File: src/rtl/bcd_pkg.sv
// Shared types and helpers for the streaming BCD modulus checker.
// Holds the FSM state encoding, BCD digit constants and the legality test.
package bcd_pkg;

    typedef enum logic {
        ACCUM = 1'b0,
        DONE  = 1'b1
    } state_t;

    localparam int BCD_W   = 4;
    localparam int BCD_MAX = 9;

    function automatic logic is_bcd(input logic [BCD_W-1:0] digit);
        return digit <= BCD_W'(BCD_MAX);
    endfunction

endpackage

File: src/rtl/bcd_mod_step.sv
// One Horner step of the decimal remainder: rem_out = (rem_in*10 + digit) mod MODULUS.
// Illegal digits contribute 0 so the remainder stays defined; the error is tracked upstream.
module bcd_mod_step
    import bcd_pkg::*;
#(
    parameter  int MODULUS = 3,
    localparam int REM_W   = $clog2(MODULUS)
) (
    input  logic [REM_W-1:0] rem_in_i,
    input  logic [BCD_W-1:0] digit_i,
    output logic [REM_W-1:0] rem_out_o
);
    // Wide enough for the worst case 10*(MODULUS-1)+9 = 10*MODULUS-1.
    localparam int SUM_W = $clog2(10 * MODULUS);

    logic [BCD_W-1:0] digit_eff;
    logic [SUM_W-1:0] acc;

    assign digit_eff = is_bcd(digit_i) ? digit_i : '0;
    assign acc       = SUM_W'(rem_in_i) * SUM_W'(10) + SUM_W'(digit_eff);
    assign rem_out_o = REM_W'(acc % SUM_W'(MODULUS));
endmodule

File: config.mk
export PLATFORM = ihp-sg13g2
export DESIGN_NAME = bcd_mod_step
export DESIGN_NICKNAME = d
export VERILOG_FILES = /design/src/rtl/bcd_pkg.sv /design/src/rtl/bcd_mod_step.sv
export SDC_FILE = /design/constraint.sdc
export NUM_CORES = 1
export LEC_CHECK = 0
export ABC_AREA = 1
export BUFFER_PORTS_ARGS = -buffer_cell sg13g2_buf_2
export CAP_MARGIN = 20
export CORE_AREA = 20 20 83 86
export DETAILED_ROUTE_END_ITERATION = 8
export DIE_AREA = 0 0 103 106
export PLACE_DENSITY = 0.3
export SYNTH_ARGS = -nofsm -noshare
export SYNTH_HDL_FRONTEND = slang
export SYNTH_SLANG_ARGS = --single-unit
export TNS_END_PERCENT = 10
File: constraint.sdc
create_clock -name vclk -period 3.64
set_input_delay 0.728 -clock vclk [all_inputs]
set_output_delay 0.728 -clock vclk [all_outputs]
set_load 0.02 [all_outputs]
---- Word-level counts from Yosys, hierarchy flattened ----
Index checks and enable logic that the tools add are counted.
Widths: inputs -> output; s select.
cells by class
  reduce and logical (&&, ||, !) cells .... 0
  order comparisons ....................... 1
  divide/modulo/power cells ............... 1
  bitwise operators ....................... 0
  multipliers ............................. 1
  muxes and demuxes ....................... 1
  shift operators ......................... 0
  eq/ne operators ......................... 0
  add/sub/neg operators ................... 1
operators by type and width
  operator             number
  $add 5x4->5          1
  $mod 5x2->5 const B  1
  $le 4x4->1 const B   1
  $mul 2x3->4 const B  1
  $mux 4               1
storage, ports and cells
  memories kept ........................... 0
  RAM bits ................................ 0
  bits in latches ......................... 0
  memory bits (read-only) ................. 0
  output and inout bits ................... 2
  word-level logic and storage cells ...... 5
  register bits after elaboration ......... 0

---- Depth between registers and ports, before layout ----
Gate-level depths: netlist (run 1).
  depth in word-level cells ............... 4
  gate-level depth with buffers ........... 16
  mapped depth without buffers ............ 16

---- Worst setup path before layout (run 1) ----
OpenSTA, ideal clock, no wires.
  kind .................................... input -> output
  from .................................... in digit_i[3]
  to ...................................... out rem_out_o[1]
  path slack .............................. 1.202 ns
  cell stages on the path ................. 13
  data arrival time ....................... 1.710 ns
  required time ........................... 2.912 ns
  path buffers ............................ 0
  path through ............................ inv_8 nand2_2 nor2b_2 nand3_1 nand2_1 nand2_2 nand2_2 nor2_2 o21ai_1 nand3_1 nand2_1 nor2_1 nor2_1
between the ends
  cells in the longest elaborated chain, start to end .. 4
ends and longest elaborated chain
  what           line                text
  from (decl)    bcd_mod_step.sv:10  input logic [BCD_W-1:0] digit_i,
  $le 4x4->1     bcd_pkg.sv:14       return digit <= BCD_W'(BCD_MAX);
  $mux 4 *       bcd_mod_step.sv:19  assign digit_eff = is_bcd(digit_i) ? digit_i : '0;
  $add 5x4->5 *  bcd_mod_step.sv:20  assign acc = SUM_W'(rem_in_i) * SUM_W'(10) + SUM_W'(digit_eff);
  $mod 5x2->5 *  bcd_mod_step.sv:21  assign rem_out_o = REM_W'(acc % SUM_W'(MODULUS));
  to (decl)      bcd_mod_step.sv:11  output logic [REM_W-1:0] rem_out_o
Every way passes the cells marked *; elsewhere a longest branch is shown, timed or not.

---- Final worst setup path (run 1) ----
Ends and elaborated chain as after synthesis.

==> impl_metrics.csv, run 1 <==
group,metric,value,unit
power,p_switching,22.1,uW
final_layout,n_fill_cell,300,
global_route,grt_max_degree,7,
power,power_leakage,0.202,uW
global_route,track_usage,1.31,%
power,switching_share,59.7,%
worst_setup_path,critical_path_class,"in2out",
sta,hold_violations,0,
sta,max_freq,374,MHz
final_layout,antennaDiodeCount,0,
sta,max-slew-margin-rel,90.1,%
power,power.density,70.8,nW/um^2
synth,yosys_warnings,0,
drt,routed-wl-metal4,5,um
sta,drv_fanout,0,
hold_path,hold_class,"in2out",
global_route,antenna_found_initial,0,
power,intPower,14.7,uW
global_route,grt_pass1_wl,1.73,mm
power,power,37.0,uW
synth,postSynthCellCount,51,
sta,min_period_over_period,73.5,%
die,die_w,103,um
final_layout,syn_to_final_growth,16.1,%
synth,netlist.area_leader.share,22.6,%
power,power_frac_comb,99.5,%
final_layout,nNetsFinal,67,
worst_setup_path,endpoint_kind,"output port",
global_route,grt_pass1_vias,319,
final_layout,seqCellArea,0,sq um
clocking,ctsResizeCount,0,
worst_setup_path,start_kind,"primary input",
clocking,ctsHoldBuffers,0,
die,rows,16,
sta,rsz0062_at_grt,"no",
drt,wl_per_cell,16.3,um
drt,wirelength,963,um
synth,yosys.area.top_type,"nand2_1",
final_layout,finalNonFillerCells,59,
synth,ys_top_cells_by_area,"nand2_1 23%, nand3_1 12%, a21oi_1 10%, nand2_2 9.7%, xnor2_1 6.5%",
hold_path,hold_depth,5,
die,ios,8,
placement,routabilityCongestion,0.469,
synth,syn_area,450,sq um
status,status,"complete, no violations",
placement,numPortBuffers,8,
worst_setup_path,startpoint,"digit_i[3]",
drt,route.detailed.drc,0,
worst_setup_path,cp.required,2910,ps
sta,slew_violations,0,
worst_setup_path,arrival,1950,ps
drt,routed-wl-metal3,343,um
hold_path,holdCritStartpoint,"digit_i[0]",
sta,worst_pin_slew,249,ps
drt,first_pass_iters,3,
sta,setup-tns-final,0,ps
final_layout,drive_above_1_share,27.1,%
sta,finalSetupViolations,0,
power,pg_seq,0,uW
final_layout,seq_cells,0,
synth,seq_area_frac_synth,0,%
die,n_tap_cell,0,
sta,period_needed,2670,ps
drt,num_vias,293,
drt,first_iter_violations,22,
flow_run,cap_violations,0,
power,power-top-group,"combinational logic",
placement,dp_hpwl,838,um
placement,place_inst,59,
drt,viasPerCell,4.97,
die,coreArea,3770,sq um
power,p_seq_share,0,%
die,die-area,10900,sq um
die,die_h,106,um
global_route,grt_overflow_total,0,
synth,syn-num-nets,57,
synth,syn_area_per_cell,8.82,sq um
final_layout,multi_input_area,405,sq um
drt,ant_nets,0,
power,ir_worst_vdd,0.000197,V
die,start_util,11.9,%
final_layout,clkbuf_count,0,
power,p_comb,36.8,uW
synth,synth_cell_types,14,
clocking,post-cts-setup-buffers,0,
drt,metal2_length,613,um
worst_setup_path,crit_fanout,6,
==> area by class of cell <==
class              instances  share of cell area (%)
multi-input cells         45                    77.4
repair buffers             8                    13.9
inverters                  6                    8.68
==> critical path, cell delays in order <==
cell	delay (ps)
buf_2	90
inv_8	30
nand2_2	50
nor2b_2	70
nand3_1	120
nand2_1	70
nand2_2	60
nand2_2	40
nor2_2	40
o21ai_1	220
nand3_1	160
nand2_1	60
nor2_1	40
nor2_1	50
buf_2	100
==> cell usage after synthesis <==
cell	n
nor2b_2	1
inv_8	1
nor2_2	2
nand3_1	6
inv_1	5
nand2_1	14
o21ai_1	2
nand4_1	1
nor2_1	3
xnor2_1	2
nor2b_1	2
nand2_2	4
a21oi_1	5
nand2b_1	3
==> per-layer routing <==
metal	part of all wire [%]	up-vias	global-route usage, %
Metal3	36	2	1.65
Metal2	64	113	3.95
Metal4	0.52	0	0
Metal1	-	178	-
Metal5	0	-	0
==> power groups by stage <==
stage                     sequential (uW)  combinational (uW)  clock (uW)
after global placement                  0                37.3           0
after global routing                    0                42.5           0
after floorplan                         0                25.8           0
after CTS                               0                37.4           0
after detailed placement                0                37.2           0
==> per-stage QoR <==
stage                     setup WS [ps]  hold WS, ps  instance area, sq um  util [%]
after detailed placement            961         1820                   523      13.8
after CTS                           952         1820                   523      13.8
after floorplan                    1200         1650                   450         -
after global routing                774         1870                   523      13.8
final                               966         1810                   523      13.8
after global placement              938         1810                   523      13.8
==> worst paths after layout <==
path | to | slack, ps
max | rem_out_o[1] | 970
min | rem_out_o[1] | 1810
==> cell families (layout without fill, tap and decap cells) <==
group	count (synthesis)	in the layout	share of synthesized area, %
and+or+nand+nor	36	36	69.4
AOI/OAI and AO/OA	7	7	14.1
buffers and inverters	6	14	10.1
xor gates and xnor gates	2	2	6.45
==> cell usage in the layout (no fill, tap or decap) <==
cell      Yosys  routed
a21oi_1       5       5
buf_2         0       8
inv_1         5       5
inv_8         1       1
nand2_1      14      14
nand2_2       4       4
nand2b_1      3       3
nand3_1       6       6
nand4_1       1       1
nor2_1        3       3
nor2_2        2       2
nor2b_1       2       2
nor2b_2       1       1
o21ai_1       2       2
xnor2_1       2       2
Note: power is estimated with default switching activity, not from simulation.
==> inputs of run 2 (changes only) <==
Settings changed: ABC_AREA 1 to 0.
Clock period 3.64 ns to 2.65 ns, I/O delays scaled along.
==> run 2 against run 1 <==
Compared with the run above:
- global-route usage increased by 0.058 points
- first-iteration DRC count grew 82%
- cell count decreased by 15%
- design area fell by 9.0%
- synthesized cell count fell by 18%
- synthesized area decreased by 1.2%
- hold slack worse by 450 ps
- critical path depth is 7 lower
- non-clock buffer count rose by 4
- utilization shrank 1.3 points
- sequential cell count unchanged
==> impl_metrics.csv, run 2 <==
group,metric,value,unit
global_route,grt_max_degree,9,
final_layout,n_fill_cell,304,
sta,setup-tns-final,0,ps
drt,routed-wl-metal4,0,um
power,power-top-group,"combinational logic",
global_route,antenna_found_initial,0,
sta,worst_pin_slew,161,ps
final_layout,clkbuf_count,0,
synth,syn_area_per_cell,10.6,sq um
final_layout,layout_commonest_cell,"buf_2",
power,power_frac_comb,99.3,%
sta,finalSetupViolations,0,
final_layout,syn_to_final_growth,6.94,%
placement,dp_hpwl,848,um
drt,ant_nets,0,
power,p_comb,29.3,uW
sta,slew_violations,0,
die,die_h,106,um
synth,synth_cell_types,24,
synth,syn_area,445,sq um
worst_setup_path,arrival,1370,ps
worst_setup_path,crit_top_cell,"buf_2",
die,coreArea,3770,sq um
placement,routabilityCongestion,0.503,
die,rows,16,
power,p_switching,16.1,uW
drt,routed-wl-metal3,450,um
die,start_util,11.8,%
drt,first_iter_violations,40,
worst_setup_path,cp.required,2120,ps
hold_path,hold_depth,3,
final_layout,nNetsFinal,58,
worst_setup_path,crit_fanout,8,
drt,wirelength,1.01,mm
sta,hold_violations,0,
final_layout,seqCellArea,0,sq um
sta,max-slew-margin-rel,93.6,%
global_route,grt_overflow_total,0,
final_layout,seq_cells,0,
final_layout,antennaDiodeCount,0,
worst_setup_path,critical_path_class,"in2out",
synth,ys_top_cells_by_area,"buf_8 11%, o21ai_1 10%, a21oi_1 8.2%, nor2_1 6.5%, a21o_1 5.7%",
drt,route.detailed.drc,0,
drt,first_pass_iters,4,
hold_path,hold_class,"in2out",
drt,num_vias,279,
power,pg_seq,0,uW
worst_setup_path,start_kind,"primary input",
worst_setup_path,endpoint_kind,"output port",
die,die_w,103,um
synth,seq_area_frac_synth,0,%
synth,synth-xor-area-share,6.53,%
synth,yosys.area.top_type,"buf_8",
final_layout,multi_input_area,357,sq um
synth,yosys.area_share.simple,40.0,%
synth,postSynthCellCount,42,
clocking,ctsResizeCount,0,
placement,numPortBuffers,8,
sta,drv_fanout,0,
power,switching_share,54.5,%
synth,syn-num-nets,48,
sta,period_needed,1900,ps
synth,muxShareOfSynthArea,4.08,%
global_route,track_usage,1.37,%
flow_run,cap_violations,0,
worst_setup_path,cp_slowest_cell,"or2_2",
hold_path,hold_end,"rem_out_o[0]",
final_layout,final_area,475,sq um
placement,place_area,475,sq um
status,status,"complete, no violations",
synth,yosys_warnings,0,
synth,ys_top_cells_by_count,"5 x o21ai_1, 4 x a21oi_1, 4 x nor2_1",
worst_setup_path,max_stage_delay,180,ps
power,intPower,13.2,uW
synth,synth_compound_area_share,29.8,%
sta,min_period_over_period,71.8,%
sta,max_freq,525,MHz
drt,wl_per_cell,20.1,um
synth,yosysMostFrequentCell,"o21ai_1",
synth,netlist.area_leader.share,10.6,%
sta,rsz0062_at_grt,"no",
final_layout,drive_above_1_share,20.0,%
power,ir_worst_vdd,0.000200,V
clocking,ctsHoldBuffers,0,
drt,viasPerCell,5.58,
worst_setup_path,crit_chain,"buf_2, buf_1, or2_2, nor3_1, a21o_1, a22oi_1, o21ai_1, buf_2",
hold_path,holdCritStartpoint,"digit_i[2]",
drt,metal2_length,556,um
synth,synth_comb_area_leader,"simple AND/OR/NAND/NOR gates",
die,die-area,10900,sq um
die,n_tap_cell,0,
power,p_seq_share,0,%
global_route,grt_pass1_vias,313,
drt,routed.top_layer,"Metal3",
final_layout,mostFrequentLayoutCells,"8 x buf_2, 5 x o21ai_1, 4 x nor2_1, 4 x a21oi_1, 4 x buf_1",
clocking,post-cts-setup-buffers,0,
global_route,grt_pass1_wl,1.82,mm
die,ios,8,
power,power.density,62.0,nW/um^2
power,power_leakage,0.204,uW
-- run 2: changes by cell type in the layout (fill, tap and decap cells not counted), moves of 3 or more --
| cell | delta |
|---|---|
| nand2_2 | -4 |
| nand3_1 | -4 |
| o21ai_1 | +3 |
| nand2_1 | -12 |
| buf_1 | +4 |
-- run 2: power groups by stage --
stage,registers (uW),clock network (uW),logic (uW)
3_3_place_gp,0,0,30.3
2_1_floorplan,0,0,22.7
5_1_grt,0,0,33.5
4_1_cts,0,0,30.0
3_5_place_dp,0,0,29.8
-- run 2: worst max-delay path, delay by kind of cell --
kind | cells | cell delay [ps]
AND/OR/NAND/NOR | 2 | 270
buffers and inverters | 3 | 310
AO/OA/AOI/OAI | 3 | 270
-- run 2: logic make-up (layout without fill, tap and decap cells) --
| logic type | Yosys count | count (layout) |
|---|---|---|
| buffers and inverters | 7 | 15 |
| AO/OA/AOI/OAI | 13 | 13 |
| AND/OR/NAND/NOR | 19 | 19 |
| multiplexers | 1 | 1 |
| XOR/XNOR | 2 | 2 |
-- run 2: worst max path at each step --
| stage | cells past startpoint | endpoint | startpoint | slack [ps] |
|---|---|---|---|---|
| after floorplan | 6 | rem_out_o[1] | digit_i[0] | 970 |
| after global placement | 8 | rem_out_o[1] | digit_i[0] | 720 |
| after detailed placement | 8 | rem_out_o[1] | digit_i[0] | 730 |
| after CTS | 8 | rem_out_o[1] | digit_i[0] | 730 |
| after global routing | 8 | rem_out_o[1] | digit_i[0] | 630 |
| final | 8 | rem_out_o[1] | digit_i[0] | 750 |
-- run 2: layer usage --
metal	vias to the layer above	track usage, %
Metal3	0	2.04
Metal5	-	0
Metal4	0	0
Metal1	164	-
Metal2	115	3.68
-- run 2: area by class of cell --
cell class                 instances  area share, %
multi-input combinational         35           75.2
timing repair buffer              12           21.4
inverter                           3           3.44
-- run 2: through the flow --
step / utilization [%] / total power, uW / hold WS, ps / setup slack (ps) / cells
finish: 12.6 / 29.5 / 1360 / 746 / 50
global route: 12.6 / 33.5 / 1390 / 628 / 50
CTS: 12.6 / 30.0 / 1370 / 734 / 50
detailed placement: 12.6 / 29.8 / 1360 / 733 / 50
global placement: 12.6 / 30.3 / 1370 / 720 / 50
floorplan: - / 22.7 / 1190 / 967 / 42
==> inputs of run 3 (changes only) <==
Settings changed: ABC_AREA 0 to 1.
Clock period 2.65 ns to 2 ns, I/O delays scaled along.
==> run 3 against run 2 <==
Compared with the run above:
- via count is 16% higher
- setup slack worse by 690 ps
- combinational power grew to 3.0 times the previous value
- critical path depth up 9
- die area unchanged
- largest cell class unchanged
==> impl_metrics.csv, run 3 (synthesis gave the netlist of run 1 again) <==
group,metric,value,unit
global_route,grt_pass1_vias,345,
sta,rsz0062_at_grt,"yes",
sta,hold_violations,0,
worst_setup_path,arrival,1540,ps
drt,first_iter_violations,12,
final_layout,finalNonFillerCells,67,
sta,finalSetupViolations,0,
drt,num_vias,323,
placement,place_area,561,sq um
power,p_seq_share,0,%
final_layout,seqCellArea,0,sq um
drt,wirelength,1.00,mm
power,intPower,43.6,uW
die,die_w,103,um
sta,slew_violations,0,
drt,wl_per_cell,14.9,um
worst_setup_path,critical_path_class,"in2out",
worst_setup_path,cp.required,1600,ps
power,ir_worst_vdd,0.000250,V
flow_run,cap_violations,0,
global_route,track_usage,1.41,%
final_layout,clkbuf_count,0,
placement,place_inst,64,
final_layout,final_area,651,sq um
power,power.density,137,nW/um^2
placement,dp_hpwl,860,um
placement,preCtsSetupSlack,53.6,ps
final_layout,nNetsFinal,75,
power,power-top-group,"combinational logic",
final_layout,seq_cells,0,
final_layout,antennaDiodeCount,0,
drt,ant_nets,0,
worst_setup_path,endpoint_kind,"output port",
drt,viasPerCell,4.82,
global_route,grt_overflow_total,0,
global_route,antenna_found_initial,0,
sta,period_needed,1940,ps
power,pg_seq,0,uW
drt,route.detailed.drc,0,
status,status,"complete, no violations",
die,start_util,11.9,%
sta,min_period_over_period,97.0,%
sta,finalWorstSetupSlack,60.2,ps
power,p_switching,45.3,uW
final_layout,syn_to_final_growth,44.8,%
sta,worst_pin_slew,185,ps
die,ios,8,
power,switching_share,50.9,%
drt,metal2_length,638,um
power,power_frac_comb,99.8,%
drt,first_pass_iters,4,
final_layout,layout_commonest_cell,"nand2_1",
worst_setup_path,crit_fanout,6,
drt,routed-wl-metal3,356,um
die,rows,16,
worst_setup_path,start_kind,"primary input",
global_route,grt_pass1_wl,1.88,mm
sta,max-slew-margin-rel,92.6,%
sta,drv_fanout,0,
die,coreArea,3770,sq um
drt,routed-wl-metal4,7,um
placement,numPortBuffers,8,
die,die-area,10900,sq um
final_layout,drive_above_1_share,32.8,%
sta,max_freq,516,MHz
die,n_tap_cell,0,
power,p_comb,88.9,uW
hold_path,hold_class,"in2out",
power,power_leakage,0.197,uW
final_layout,mostFrequentLayoutCells,"12 x nand2_1, 7 x buf_2, 7 x buf_1, 6 x nand3_1, 6 x nand2_2",
die,die_h,106,um
clocking,ctsHoldBuffers,0,
placement,routabilityCongestion,0.469,
global_route,grt_max_degree,7,
-- run 3: cell count changes in the layout (fill, tap and decap cells not counted), moves of 3 or more --
cell / delta
nor2_2: +5
nand3_1: +4
buf_1: +3
nand2_2: +6
nor2_1: -4
o21ai_1: -3
nand2_1: +10
-- run 3: through the flow --
stage	total power, uW	setup TNS (ps)	utilization, %	hold WS, ps
final	89.1	0	17.3	1140
after CTS	72.0	0	14.9	1160
after global placement	71.5	0	14.9	1150
after detailed placement	71.7	0	14.9	1160
after global routing	99.7	-124	17.3	1190
after floorplan	47.0	0	-	997
-- run 3: routing by layer --
metal	GRT usage [%]	share of wire [%]
Metal4	0	0.70
Metal5	0	0
Metal3	1.91	36
Metal2	4.05	64
-- run 3: worst paths after layout --
check                      start      endpoint  slack, ps  depth (start not counted)
worst min-delay path  digit_i[0]  rem_out_o[1]       1140                          5
worst max-delay path  digit_i[2]  rem_out_o[1]         60                         17
-- run 3: power by group through the flow --
stage / combinational, uW / clock (uW) / sequential (uW)
floorplan: 47.0 / 0 / 0
global placement: 71.5 / 0 / 0
detailed placement: 71.7 / 0 / 0
CTS: 72.0 / 0 / 0
global route: 99.7 / 0 / 0
-- run 3: worst max-delay path: stages --
cell	delay, ps
buf_2	80
nor2_2	70
nand3_1	100
nand2_1	60
inv_1	50
nand2_1	50
nand2_2	60
nand2_2	40
nand2_1	50
nand2_1	60
o21ai_1	50
buf_2	100
buf_1	70
a21oi_1	90
nor2_2	60
nor2_2	70
buf_8	90
-- run 3: cell type report --
cell class	count	area, sq um
Timing Repair Buffer	16	183
Multi-Input combinational cell	45	423
Inverter	6	45.4
Fill cell	290	3120
-- run 3: timing repair --
item | 4_1_cts | 5_1_grt
hold endpoints to repair | 0 | 0
resized for setup | 0 | 9
setup endpoints to repair | 0 | 2
setup buffers | 0 | 3
